==> src/rtl/dct_pkg.sv <==
// Shared types and coefficient tables for the DCT coefficient engine.
// Tables are Q2.14 quarter-wave magnitudes; coef_val() unfolds them into C[k][n].
package dct_pkg;

  typedef enum logic [2:0] {
    ST_IDLE,
    ST_FETCH,
    ST_ACC,
    ST_ROUND,
    ST_OUT
  } state_t;

  function automatic int clog2(input int value);
    int r;
    r = 0;
    while ((1 << r) < value) r++;
    return r;
  endfunction

  // round(2^14 * sqrt(2/N) * cos(m*pi/(2N))) for m = 0..N
  function automatic int quarter_wave(input int n_pts, input int m);
    int v;
    v = 0;
    if (n_pts == 4) begin
      case (m)
        0: v = 11585; 1: v = 10703; 2: v = 8192; 3: v = 4433;
        default: v = 0;
      endcase
    end else if (n_pts == 8) begin
      case (m)
        0: v = 8192; 1: v = 8035; 2: v = 7568; 3: v = 6811;
        4: v = 5793; 5: v = 4551; 6: v = 3135; 7: v = 1598;
        default: v = 0;
      endcase
    end else begin
      case (m)
        0:  v = 5793; 1:  v = 5765; 2:  v = 5681; 3:  v = 5543;
        4:  v = 5352; 5:  v = 5109; 6:  v = 4816; 7:  v = 4478;
        8:  v = 4096; 9:  v = 3675; 10: v = 3218; 11: v = 2731;
        12: v = 2217; 13: v = 1682; 14: v = 1130; 15: v = 568;
        default: v = 0;
      endcase
    end
    return v;
  endfunction

  // Angle (2n+1)k*pi/(2N) folded into the first quadrant with sign.
  function automatic int coef_val(input int n_pts, input int k, input int n);
    int m;
    int v;
    if (k == 0) begin
      v = (n_pts == 4) ? 8192 : (n_pts == 8) ? 5793 : 4096;
    end else begin
      m = ((2 * n + 1) * k) % (4 * n_pts);
      if (m > 2 * n_pts) m = 4 * n_pts - m;
      if (m > n_pts) v = -quarter_wave(n_pts, 2 * n_pts - m);
      else           v = quarter_wave(n_pts, m);
    end
    return v;
  endfunction

endpackage

==> src/rtl/dct_coef_rom.sv <==
// Coefficient ROM: registered read with one cycle of latency, address {k, n}.
module dct_coef_rom import dct_pkg::*; #(
  parameter int N_PTS  = 8,
  parameter int COEF_W = 16
) (
  input  logic                          clk,
  input  logic                          rst_n,
  input  logic                          cs,
  input  logic [2*clog2(N_PTS)-1:0]     addr,
  output logic [COEF_W-1:0]             coef
);

  logic [COEF_W-1:0] table_w [N_PTS*N_PTS];

  for (genvar i = 0; i < N_PTS * N_PTS; i++) begin : g_tab
    assign table_w[i] = COEF_W'(coef_val(N_PTS, i / N_PTS, i % N_PTS));
  end

  always_ff @(posedge clk or negedge rst_n) begin
    if (!rst_n)  coef <= '0;
    else if (cs) coef <= table_w[addr];
  end

endmodule

==> src/rtl/dct_coef_engine.sv <==
// Single-coefficient DCT engine: X[k] = sum x[n]*C[k][n], one MAC per cycle.
//   state    | meaning
//   IDLE     | waiting for a frame, in_ready high when enabled
//   FETCH    | issue ROM address (k,0), clear accumulator
//   ACC      | MAC sample idx, prefetch coefficient idx+1
//   ROUND    | round, shift, saturate, register outputs
//   OUT      | hold result until out_ready
module dct_coef_engine import dct_pkg::*; #(
  parameter int DATA_W  = 8,
  parameter int N_PTS   = 8,
  parameter int COEF_W  = 16,
  parameter int OUT_W   = 19,
  parameter int FRAC_SH = 14
) (
  input  logic                       clk,
  input  logic                       rst_n,
  input  logic                       en,
  input  logic                       in_valid,
  output logic                       in_ready,
  input  logic [N_PTS*DATA_W-1:0]    in_data,
  input  logic [clog2(N_PTS)-1:0]    k_sel,
  output logic                       out_valid,
  input  logic                       out_ready,
  output logic [OUT_W-1:0]           out_data,
  output logic [clog2(N_PTS)-1:0]    out_k,
  output logic                       sat_flag,
  output logic                       busy
);

  localparam int KW    = clog2(N_PTS);
  localparam int PW    = DATA_W + COEF_W;
  localparam int ACC_W = PW + KW;
  localparam int RW    = ACC_W + 1;

  state_t state, state_nxt;

  logic [N_PTS*DATA_W-1:0] frame;
  logic [KW-1:0]           k_reg, idx, n_addr;
  logic                    accept, last_mac, rom_cs, ovf;
  logic [2*KW-1:0]         rom_addr;
  logic [COEF_W-1:0]       coef;
  logic signed [DATA_W-1:0] sample;
  logic signed [PW-1:0]    prod;
  logic signed [ACC_W-1:0] acc, prod_ext;
  logic signed [RW-1:0]    rounded, shifted;
  logic [OUT_W-1:0]        sat_val;

  assign in_ready  = (state == ST_IDLE) && en && rst_n;
  assign accept    = in_valid && in_ready;
  assign busy      = (state != ST_IDLE);
  assign out_valid = (state == ST_OUT);
  assign last_mac  = (idx == KW'(N_PTS - 1));

  // ROM is one cycle behind, so ACC always reads the coefficient for the next sample.
  assign rom_cs   = en && ((state == ST_FETCH) || ((state == ST_ACC) && !last_mac));
  assign n_addr   = (state == ST_FETCH) ? KW'(0) : idx + 1'b1;
  assign rom_addr = {k_reg, n_addr};

  dct_coef_rom #(.N_PTS(N_PTS), .COEF_W(COEF_W)) u_rom (
    .clk   (clk),
    .rst_n (rst_n),
    .cs    (rom_cs),
    .addr  (rom_addr),
    .coef  (coef)
  );

  assign sample   = frame[idx*DATA_W +: DATA_W];
  assign prod     = sample * $signed(coef);
  assign prod_ext = {{KW{prod[PW-1]}}, prod};

  assign rounded = {acc[ACC_W-1], acc} + (RW'(1) << (FRAC_SH - 1));
  assign shifted = rounded >>> FRAC_SH;
  assign ovf     = !((&shifted[RW-1:OUT_W-1]) || !(|shifted[RW-1:OUT_W-1]));
  assign sat_val = shifted[RW-1] ? {1'b1, {(OUT_W-1){1'b0}}} : {1'b0, {(OUT_W-1){1'b1}}};

  always_comb begin
    state_nxt = state;
    case (state)
      ST_IDLE:  if (accept) state_nxt = ST_FETCH;
      ST_FETCH: state_nxt = ST_ACC;
      ST_ACC:   if (last_mac) state_nxt = ST_ROUND;
      ST_ROUND: state_nxt = ST_OUT;
      ST_OUT:   if (out_ready) state_nxt = ST_IDLE;
      default:  state_nxt = ST_IDLE;
    endcase
  end

  always_ff @(posedge clk or negedge rst_n) begin
    if (!rst_n)  state <= ST_IDLE;
    else if (en) state <= state_nxt;
  end

  always_ff @(posedge clk or negedge rst_n) begin
    if (!rst_n) begin
      frame    <= '0;
      k_reg    <= '0;
      idx      <= '0;
      acc      <= '0;
      out_data <= '0;
      out_k    <= '0;
      sat_flag <= 1'b0;
    end else if (en) begin
      case (state)
        ST_IDLE: if (accept) begin
          frame <= in_data;
          k_reg <= k_sel;
        end
        ST_FETCH: begin
          idx <= '0;
          acc <= '0;
        end
        ST_ACC: begin
          acc <= acc + prod_ext;
          idx <= idx + 1'b1;
        end
        ST_ROUND: begin
          out_data <= ovf ? sat_val : shifted[OUT_W-1:0];
          out_k    <= k_reg;
          sat_flag <= ovf;
        end
        default: ;
      endcase
    end
  end

endmodule

==> config.mk <==
export PLATFORM = asap7
export DESIGN_NAME = dct_coef_engine
export DESIGN_NICKNAME = d
export VERILOG_FILES = /design/src/rtl/dct_pkg.sv /design/src/rtl/dct_coef_rom.sv /design/src/rtl/dct_coef_engine.sv
export SDC_FILE = /design/constraint.sdc
export NUM_CORES = 1
export LEC_CHECK = 0
export BUFFER_PORTS_ARGS = -buffer_cell BUFx2_ASAP7_75t_R
export CELL_PAD_IN_SITES_DETAIL_PLACEMENT = 1
export CELL_PAD_IN_SITES_GLOBAL_PLACEMENT = 1
export CORE_UTILIZATION = 40
export CORNER = TC
export CTS_CLUSTER_DIAMETER = 30
export DETAILED_ROUTE_END_ITERATION = 8
export PLACE_DENSITY_LB_ADDON = 0.1
export SETUP_SLACK_MARGIN = 30.0
export SYNTH_ARGS = -nofsm -noshare
export SYNTH_HDL_FRONTEND = slang
export SYNTH_SLANG_ARGS = --single-unit
==> constraint.sdc <==
# times in ps, capacitances in fF
create_clock -name clk -period 1630 [get_ports clk]
set_input_delay 81.5 -clock clk [delete_from_list [all_inputs] [get_ports clk]]
set_output_delay 81.5 -clock clk [all_outputs]
set_load 1 [all_outputs]
==> results of run 1 <==
final cells by class:
cell class	count	area [sq um]
clock buffer	19	5.584
clock inverter	13	1.443
fill	3032	255.4
inverter	216	9.448
multi-input combinational	1038	121.0
sequential	131	49.66
tap	158	4.607
tie	132	5.774
timing repair buffer	106	7.888
synthesized netlist by cell type, drive strengths merged (2+ instances only):
cell type / n / area share [%]
AND2: 44 / 2.1
AND3: 77 / 3.6
AND4: 9 / 0.50
AND5: 4 / 0.25
AO21: 142 / 6.6
AO211: 6 / 0.75
AO22: 6 / 0.42
AO221: 10 / 0.78
AO31: 5 / 0.62
AO32: 22 / 1.4
AOI21: 9 / 0.56
AOI211: 7 / 0.65
AOI22: 4 / 0.31
BUF: 95 / 3.8
DFFASRHQN: 131 / 27
FA: 108 / 12
INV: 216 / 5.0
MAJ: 16 / 1.1
NAND2: 81 / 3.8
NAND3: 2 / 0.17
NOR2: 112 / 5.2
NOR3: 4 / 0.34
OA21: 49 / 2.7
OA211: 46 / 2.9
OAI21: 23 / 1.4
OAI22: 16 / 1.2
OR2: 41 / 1.9
OR3: 72 / 3.4
OR4: 9 / 0.49
OR5: 5 / 0.31
XNOR2: 76 / 6.5
XOR2: 31 / 2.7
metal layers:
metal  wire (um)  global-route usage (%)
M7             0                       0
M6             0                       0
M5            69                   1.854
M4           232                   2.447
M3          2378                   21.49
M2          1871                   23.24
kinds of logic (layout without fill, tap and decap cells):
group / after synthesis / after routing / share of synthesized area (%)
adders and majority gates: 124 / 124 / 12.89
and+or+nand+nor: 460 / 460 / 22.01
AOI/OAI and AO/OA: 347 / 347 / 20.50
DFF: 131 / 131 / 26.51
buffers and inverters: 311 / 354 / 8.858
xor gates and xnor gates: 107 / 107 / 9.177
other: 2 / 132 / 0.04670
through the flow:
stage / setup WS [ps] / cells
CTS: 426.7 / 1812
detailed placement: 433.0 / 1780
floorplan: 607.5 / 1612
global route: 383.8 / 1813
global placement: 456.9 / 1780
finish: 432.6 / 1813
worst min path at each step:
stage                             from           end  slack (ps)  depth (start not counted)
after floorplan           out_data[13]  out_data[13]          55                          1
after global placement    out_data[13]  out_data[13]          58                          1
after detailed placement  out_data[13]  out_data[13]          58                          1
after CTS                        rst_n       acc[16]           2                          1
after global routing             rst_n       acc[16]           8                          2
final                            rst_n       acc[16]          10                          2
==> flow_summary.toml, run 1 <==
[run_status]
status = "completed"

[die]
core.rowCount = 79
pin_count = 98
dieHeight_um = 23.64
die_x_um = 23.64
start_util_pct = 40.66
core_sq_um = 460.7
dieArea_sq_um = 558.8

[finish]
drive_above_1_share_pct = 27.43
antenna_cells = 0
stdcell_area_sq_um = 205.4
reg.largest.list = "frame (64), acc (27)"
fin_nets = 1822
final_common_cell = "INVx1"
largest_reg_flops = 64
regMostFlops = "frame"
mostFrequentLayoutCells = "216 x INVx1, 142 x AO21x1, 131 x DFFASRHQNx1, 131 x TIEHIx1, 112 x NOR2x1"
final_util_pct = 44.58
syn_to_final_growth_pct = 9.644

[critical_path]
worstPathArrival_ps = 1259
critPathCaptureType = "flop"
path_cells = "INVx1 > OA211x2 > OR3x1 > NAND2x1 > XOR2x2 > AND2x2 > INVx1 > OA21x2 > FAx1 > FAx1 > INVx1 > FAx1 > XNOR2x2 > XNOR2x2 > AND2x2 > AND3x1 > AO211x2 > AO221x1 > AO33x2 > AO211x2 > MAJx2 > XNOR2x2 > OAI22x1"
cp_num_cells = 23
rr_worst_depth = 23
reg2reg_slack_ps = 433
crit_fanout = 27
worst-setup-path-type = "flop to flop"
crit_family = "compound AO/OA/AOI/OAI gates"
r2r-start = "idx[1]"
cp.required_ps = 1692
startpoint = "idx[1]"
crit_path_end = "acc[25]"
crit_buf_inv = 3
startpoint_type = "flop"
r2r_end = "acc[25]"
slowest_stage = "DFFASRHQNx1"
cpPeakStageDelay_ps = 134

[drt]
wirelength_mm = 4.551
wl_per_cell_um = 2.510
drc = 0
drtPass1Iterations = 4
via_per_inst = 7.302
drt-initial-drc-count = 362
vias = 13240
ant_nets = 0

[yosys]
synth.avg_cell_area_sq_um = 0.1264
synthFlopType = "DFFASRHQNx1"
syn_area_sq_um = 187.3
synth_cell_types = 41
ys_warn_count = 1
synthArstFlopShare_pct = 100.0
ys_seq_area_share_pct = 26.51
ys_ff_latch = 131
synthCells = 1482

[clock_tree]
h-tree-depth = 4
max-clock-path-buffers = 2
cts_buffers = 17
post-cts-setup-buffers = 0
cts.repair.resized = 0
root_buffer = "BUFx8"
postCtsHoldBufs = 0
cts_tree = "done"
path_clk_slew_ps = 13
clk_latency_ps = 92
clock_sinks = 131

[place]
placed_area_sq_um = 198.3
io_buffers = 96
dp_hpwl_mm = 3.616
gp_congestion = 0.5781

[timing]
tightestPinTransition_ps = 246.2
hold_viol_final = 0
rsz0062_at_grt = "false"
slew_viol_final = 0
whs_ps = 9.776
finalCritPeriodShare_pct = 73.46
max_freq_mhz = 835.1
slew_headroom_pct = 23.06
setup_viol = 0
clock_skew_ps = 19.54
finalCriticalPeriod_ps = 1197
fin_tns_setup_ps = 0

[grt]
grt_pass1_wl_mm = 7.064
gr-total-overflow = 0
grt_max_degree = 67
grtUsageTotal_pct = 10.10
first_global_vias = 12620

[run]
maxCapViolCount = 0

[min_path]
hp-class = "primary input to async pin"
Power of run 1 is not shown: default switching activity piles up to over one toggle a cycle in this logic, so the estimate is an artifact.
==> inputs of run 2 (changes only) <==
==> constraint.sdc (replaced) <==
# times in ps, capacitances in fF
create_clock -name clk -period 1250 [get_ports clk]
set_input_delay 62.5 -clock clk [delete_from_list [all_inputs] [get_ports clk]]
set_output_delay 62.5 -clock clk [all_outputs]
set_load 1 [all_outputs]
==> run 2 against run 1 <==
Non-clock buffer count is 31 higher. Cell count grew 1.7%. Design area rose by 1.1%. Flip-flop and latch count stayed put. Critical path depth stayed put. Fmax up 5.9%. Routed wire length is 0.44% higher. Via count rose by 2.3%. Register-to-register slack lost 310 ps. Clock skew fell by 11 ps.
==> flow_summary.toml, run 2 (synthesis results as in run 1) <==
[min_path]
hp-class = "primary input to flop"
hold_start = "in_data[7]"

[grt]
first_global_vias = 12700
gr-total-overflow = 0
grt_max_degree = 76
grt_pass1_wl_mm = 7.105
grtUsageTotal_pct = 10.12

[clock_tree]
root_buffer = "BUFx8"
h-tree-depth = 4
clock_sinks = 131
cts_buffers = 17
path_clk_slew_ps = 13
max-clock-path-buffers = 2
postCtsHoldBufs = 32
clk_latency_ps = 83
cts.repair.resized = 0
post-cts-setup-buffers = 0
cts_tree = "done"

[timing]
tightestPinTransition_ps = 235.3
fin_tns_setup_ps = 0
rsz0062_at_grt = "false"
setup_viol = 0
clock_skew_ps = 8.122
slew_viol_final = 0
max_freq_mhz = 884.7
finalCriticalPeriod_ps = 1130
finalCritPeriodShare_pct = 90.43
hold_viol_final = 0
slew_headroom_pct = 26.46
layout_setup_ws_ps = 119.6

[finish]
reg.largest.list = "frame (64), acc (27)"
final_common_cell = "INVx1"
final_util_pct = 45.07
fin_nets = 1853
antenna_cells = 0
regMostFlops = "frame"
num-fill-cells = 3046
syn_to_final_growth_pct = 10.85
largest_reg_flops = 64
drive_above_1_share_pct = 28.77
mostFrequentLayoutCells = "216 x INVx1, 142 x AO21x1, 131 x DFFASRHQNx1, 131 x TIEHIx1, 129 x BUFx2"

[place]
io_buffers = 96
gp_congestion = 0.5774
dp_hpwl_mm = 3.556
post-place-ws_ps = 149.9

[drt]
drtPass1Iterations = 4
via_per_inst = 7.344
wl_m4_um = 259
vias = 13540
drt-initial-drc-count = 368
ant_nets = 0
wirelength_mm = 4.571
wl_m2_mm = 1.860
routed-wl-m3_mm = 2.370
wl_per_cell_um = 2.479
drc = 0

[critical_path]
cp.required_ps = 1304
worstPathArrival_ps = 1184
crit_fanout = 75
startpoint = "idx[0]"
worst-setup-path-type = "flop to flop"
startpoint_type = "flop"
r2r-start = "idx[0]"
critPathCaptureType = "flop"

[die]
core.rowCount = 79
start_util_pct = 40.66
core_sq_um = 460.7
pin_count = 98
die_x_um = 23.64
dieArea_sq_um = 558.8
dieHeight_um = 23.64

[run_status]
status = "completed"

[run]
maxCapViolCount = 0
-- run 2: through the flow --
step           hold WS [ps]  std cells  cell area, sq um
2_1_floorplan         41.34       1612             193.0
3_3_place_gp          57.52       1780             198.4
3_5_place_dp          57.25       1780             198.4
4_1_cts              0.2052       1844             207.6
5_1_grt              0.2845       1844             207.6
6_report              5.204       1844             207.6
-- run 2: worst paths after layout --
kind                                      end  slack, ps  cells past startpoint
worst min register to register   out_data[13]         56                      1
worst min-delay path                 frame[7]          5                      2
min in group asynchronous       u_rom.coef[7]         12                      2
max in group asynchronous           frame[60]       1040                      4
worst max-delay path                  acc[25]        120                     23
worst max register to register        acc[25]        120                     23
-- run 2: critical path, cell delays in order, from the launching register on --
cell and delay, ps:
DFFASRHQNx1 70, BUFx6f 41, OA211x2 63, OR3x1 40
NAND2x1 57, XOR2x2 38, AND2x2 52, INVx1 47
OA21x2 40, FAx1 67, FAx1 54, INVx1 23
FAx1 110, XNOR2x2 51, XNOR2x2 42, AND2x2 25
AND3x1 19, AO211x2 30, AO221x1 36, AO33x2 47
AO211x2 26, MAJx2 29, XNOR2x2 27, OAI22x1 13
-- run 2: area by class of cell --
class	instances	area (sq um)	area share (%)
timing repair buffer	137	10.26	4.943
sequential	131	49.66	23.92
tap	158	4.607	2.219
clock inverter	10	0.9040	0.4354
multi-input combinational	1038	121.0	58.26
tie	132	5.774	2.781
inverter	216	9.448	4.550
clock buffer	22	6.007	2.893
-- run 2: routing by layer --
metal	GRT usage [%]	share of wire (%)	vias to the layer above
M7	0	0	-
M6	0	0	0
M5	2.019	1.8	0
M4	2.378	5.7	63
M3	21.20	52	522
M2	23.59	41	8041
M1	-	-	4917
Power of run 2 is left out for the same reason.
==> inputs of run 3 (changes only) <==
--- a/config.mk
+++ b/config.mk
@@ -6,8 +6,10 @@
 export NUM_CORES = 1
 export LEC_CHECK = 0
 export BUFFER_PORTS_ARGS = -buffer_cell BUFx2_ASAP7_75t_R
+export CAP_MARGIN = 20
 export CELL_PAD_IN_SITES_DETAIL_PLACEMENT = 1
 export CELL_PAD_IN_SITES_GLOBAL_PLACEMENT = 1
+export CORE_ASPECT_RATIO = 1.1
 export CORE_UTILIZATION = 40
 export CORNER = TC
 export CTS_CLUSTER_DIAMETER = 30
==> run 3 against run 2 <==
First-iteration DRC count fell by 15%. Die area is essentially flat. Design area hardly changed. Sequential share of layout area about the same.
==> flow_summary.toml, run 3 (synthesis results as in run 1) <==
[run_status]
status = "completed"

[clock_tree]
postCtsHoldBufs = 35
cts_buffers = 17
clock_sinks = 131
path_clk_slew_ps = 14
root_buffer = "BUFx8"
cts.repair.resized = 0
max-clock-path-buffers = 2
h-tree-depth = 4
cts_tree = "done"
post-cts-setup-buffers = 0
clk_latency_ps = 86

[drt]
vias = 13430
via_per_inst = 7.241
wirelength_mm = 4.652
drtPass1Iterations = 4
routed-wl-m3_mm = 2.438
wl_per_cell_um = 2.509
ant_nets = 0
wl_m4_um = 291
wl_m2_mm = 1.832
drc = 0
drt-initial-drc-count = 312

[die]
dieHeight_um = 24.70
core.rowCount = 83
pin_count = 98
dieArea_sq_um = 558.9
die_x_um = 22.63
start_util_pct = 40.63
core_sq_um = 461.1

[timing]
hold_viol_final = 0
slew_viol_final = 0
clock_skew_ps = 10.78
setup_viol = 0
finalCriticalPeriod_ps = 1085
max_freq_mhz = 921.7
fin_tns_setup_ps = 0
tightestPinTransition_ps = 295.6
finalCritPeriodShare_pct = 86.80
slew_headroom_pct = 7.620
rsz0062_at_grt = "false"
whs_ps = 10.43

[finish]
antenna_cells = 0
syn_to_final_growth_pct = 10.94
fin_nets = 1857
regMostFlops = "frame"
final_common_cell = "INVx1"
reg.largest.list = "frame (64), acc (27)"
num-fill-cells = 3072
drive_above_1_share_pct = 28.85
largest_reg_flops = 64
mostFrequentLayoutCells = "216 x INVx1, 142 x AO21x1, 132 x BUFx2, 131 x DFFASRHQNx1, 131 x TIEHIx1"

[critical_path]
cp.required_ps = 1322
path_cells = "BUFx6f > NAND2x1 > OA211x2 > OR3x1 > NAND2x1 > OR2x2 > FAx1 > FAx1 > INVx1 > FAx1 > INVx1 > FAx1 > FAx1 > FAx1 > AO21x1 > AOI211x1 > AO21x1 > AO21x1 > AO21x1 > OA211x2 > OR3x1 > XNOR2x1 > AO32x1"
slowest_stage = "FAx1"
critPathCaptureType = "flop"
worstPathArrival_ps = 1157
crit_fanout = 77
rr_worst_depth = 23
r2r_end = "acc[24]"
cpPeakStageDelay_ps = 108
r2r-start = "idx[0]"
reg2reg_slack_ps = 165
cp_common_cell = "FAx1"
worst-setup-path-type = "flop to flop"
startpoint_type = "flop"

[place]
dp_hpwl_mm = 3.740
io_buffers = 96
gp_congestion = 0.6033

[min_path]
hold_depth = 3
hp-class = "primary input to flop"
hold_path_end = "frame[63]"
hold_start = "in_data[63]"

[grt]
first_global_vias = 12890
gr-total-overflow = 0
grtUsageTotal_pct = 10.40
grt_max_degree = 78
grt_pass1_wl_mm = 7.224

[run]
maxCapViolCount = 0
==> run 3: cell types whose count changed in the layout (fill, tap and decap cells not counted) <==
cell / before / now
BUFx10: 1 / 0
BUFx8: 3 / 2
BUFx2: 129 / 132
INVx4: 1 / 5
INVx5: 4 / 3
INVx3: 4 / 2
==> run 3: area by class of cell <==
cell class	instances	area [sq um]	area share, %
timing repair buffer	141	10.56	5.080
tie	132	5.774	2.778
multi-input combinational	1038	121.0	58.21
clock inverter	11	1.006	0.4841
clock buffer	19	5.555	2.673
sequential	131	49.66	23.90
inverter	216	9.448	4.546
tap	166	4.841	2.329
==> run 3: stage by stage <==
step,instances,instance area (sq um),util (%),setup WS [ps]
2_1_floorplan,1612,193.0,-,227.5
3_3_place_gp,1788,198.6,43.08,194.8
3_5_place_dp,1788,198.6,43.08,168.8
4_1_cts,1853,207.7,45.06,167.5
5_1_grt,1854,207.8,45.07,118.3
6_report,1854,207.8,45.07,165.0
==> run 3: how the worst max path moves through the flow <==
stage                       from       to  slack [ps]
final                     idx[0]  acc[24]         165
after global routing      idx[0]  acc[24]         118
after CTS                 idx[0]  acc[24]         168
after detailed placement  idx[0]  acc[24]         169
after global placement    idx[0]  acc[25]         195
after floorplan           idx[0]  acc[25]         228
==> run 3: metal layers <==
metal | global-route usage, % | vias to the layer above
M7 | 0 | -
M3 | 21.99 | 544
M2 | 23.63 | 7882
M6 | 0 | 0
M4 | 2.820 | 75
M1 | - | 4922
M5 | 2.053 | 2
==> run 3: critical path: cells and delay by family (launching register included) <==
family | cells | cell delay [ps]
AND/OR/NAND/NOR | 5 | 199
AO/OA/AOI/OAI | 8 | 274
XOR/XNOR | 1 | 25
buffers and inverters | 3 | 98
flip-flops | 1 | 58
adder cells (fa/ha/maj) | 6 | 399
Power of run 3 is left out for the same reason.
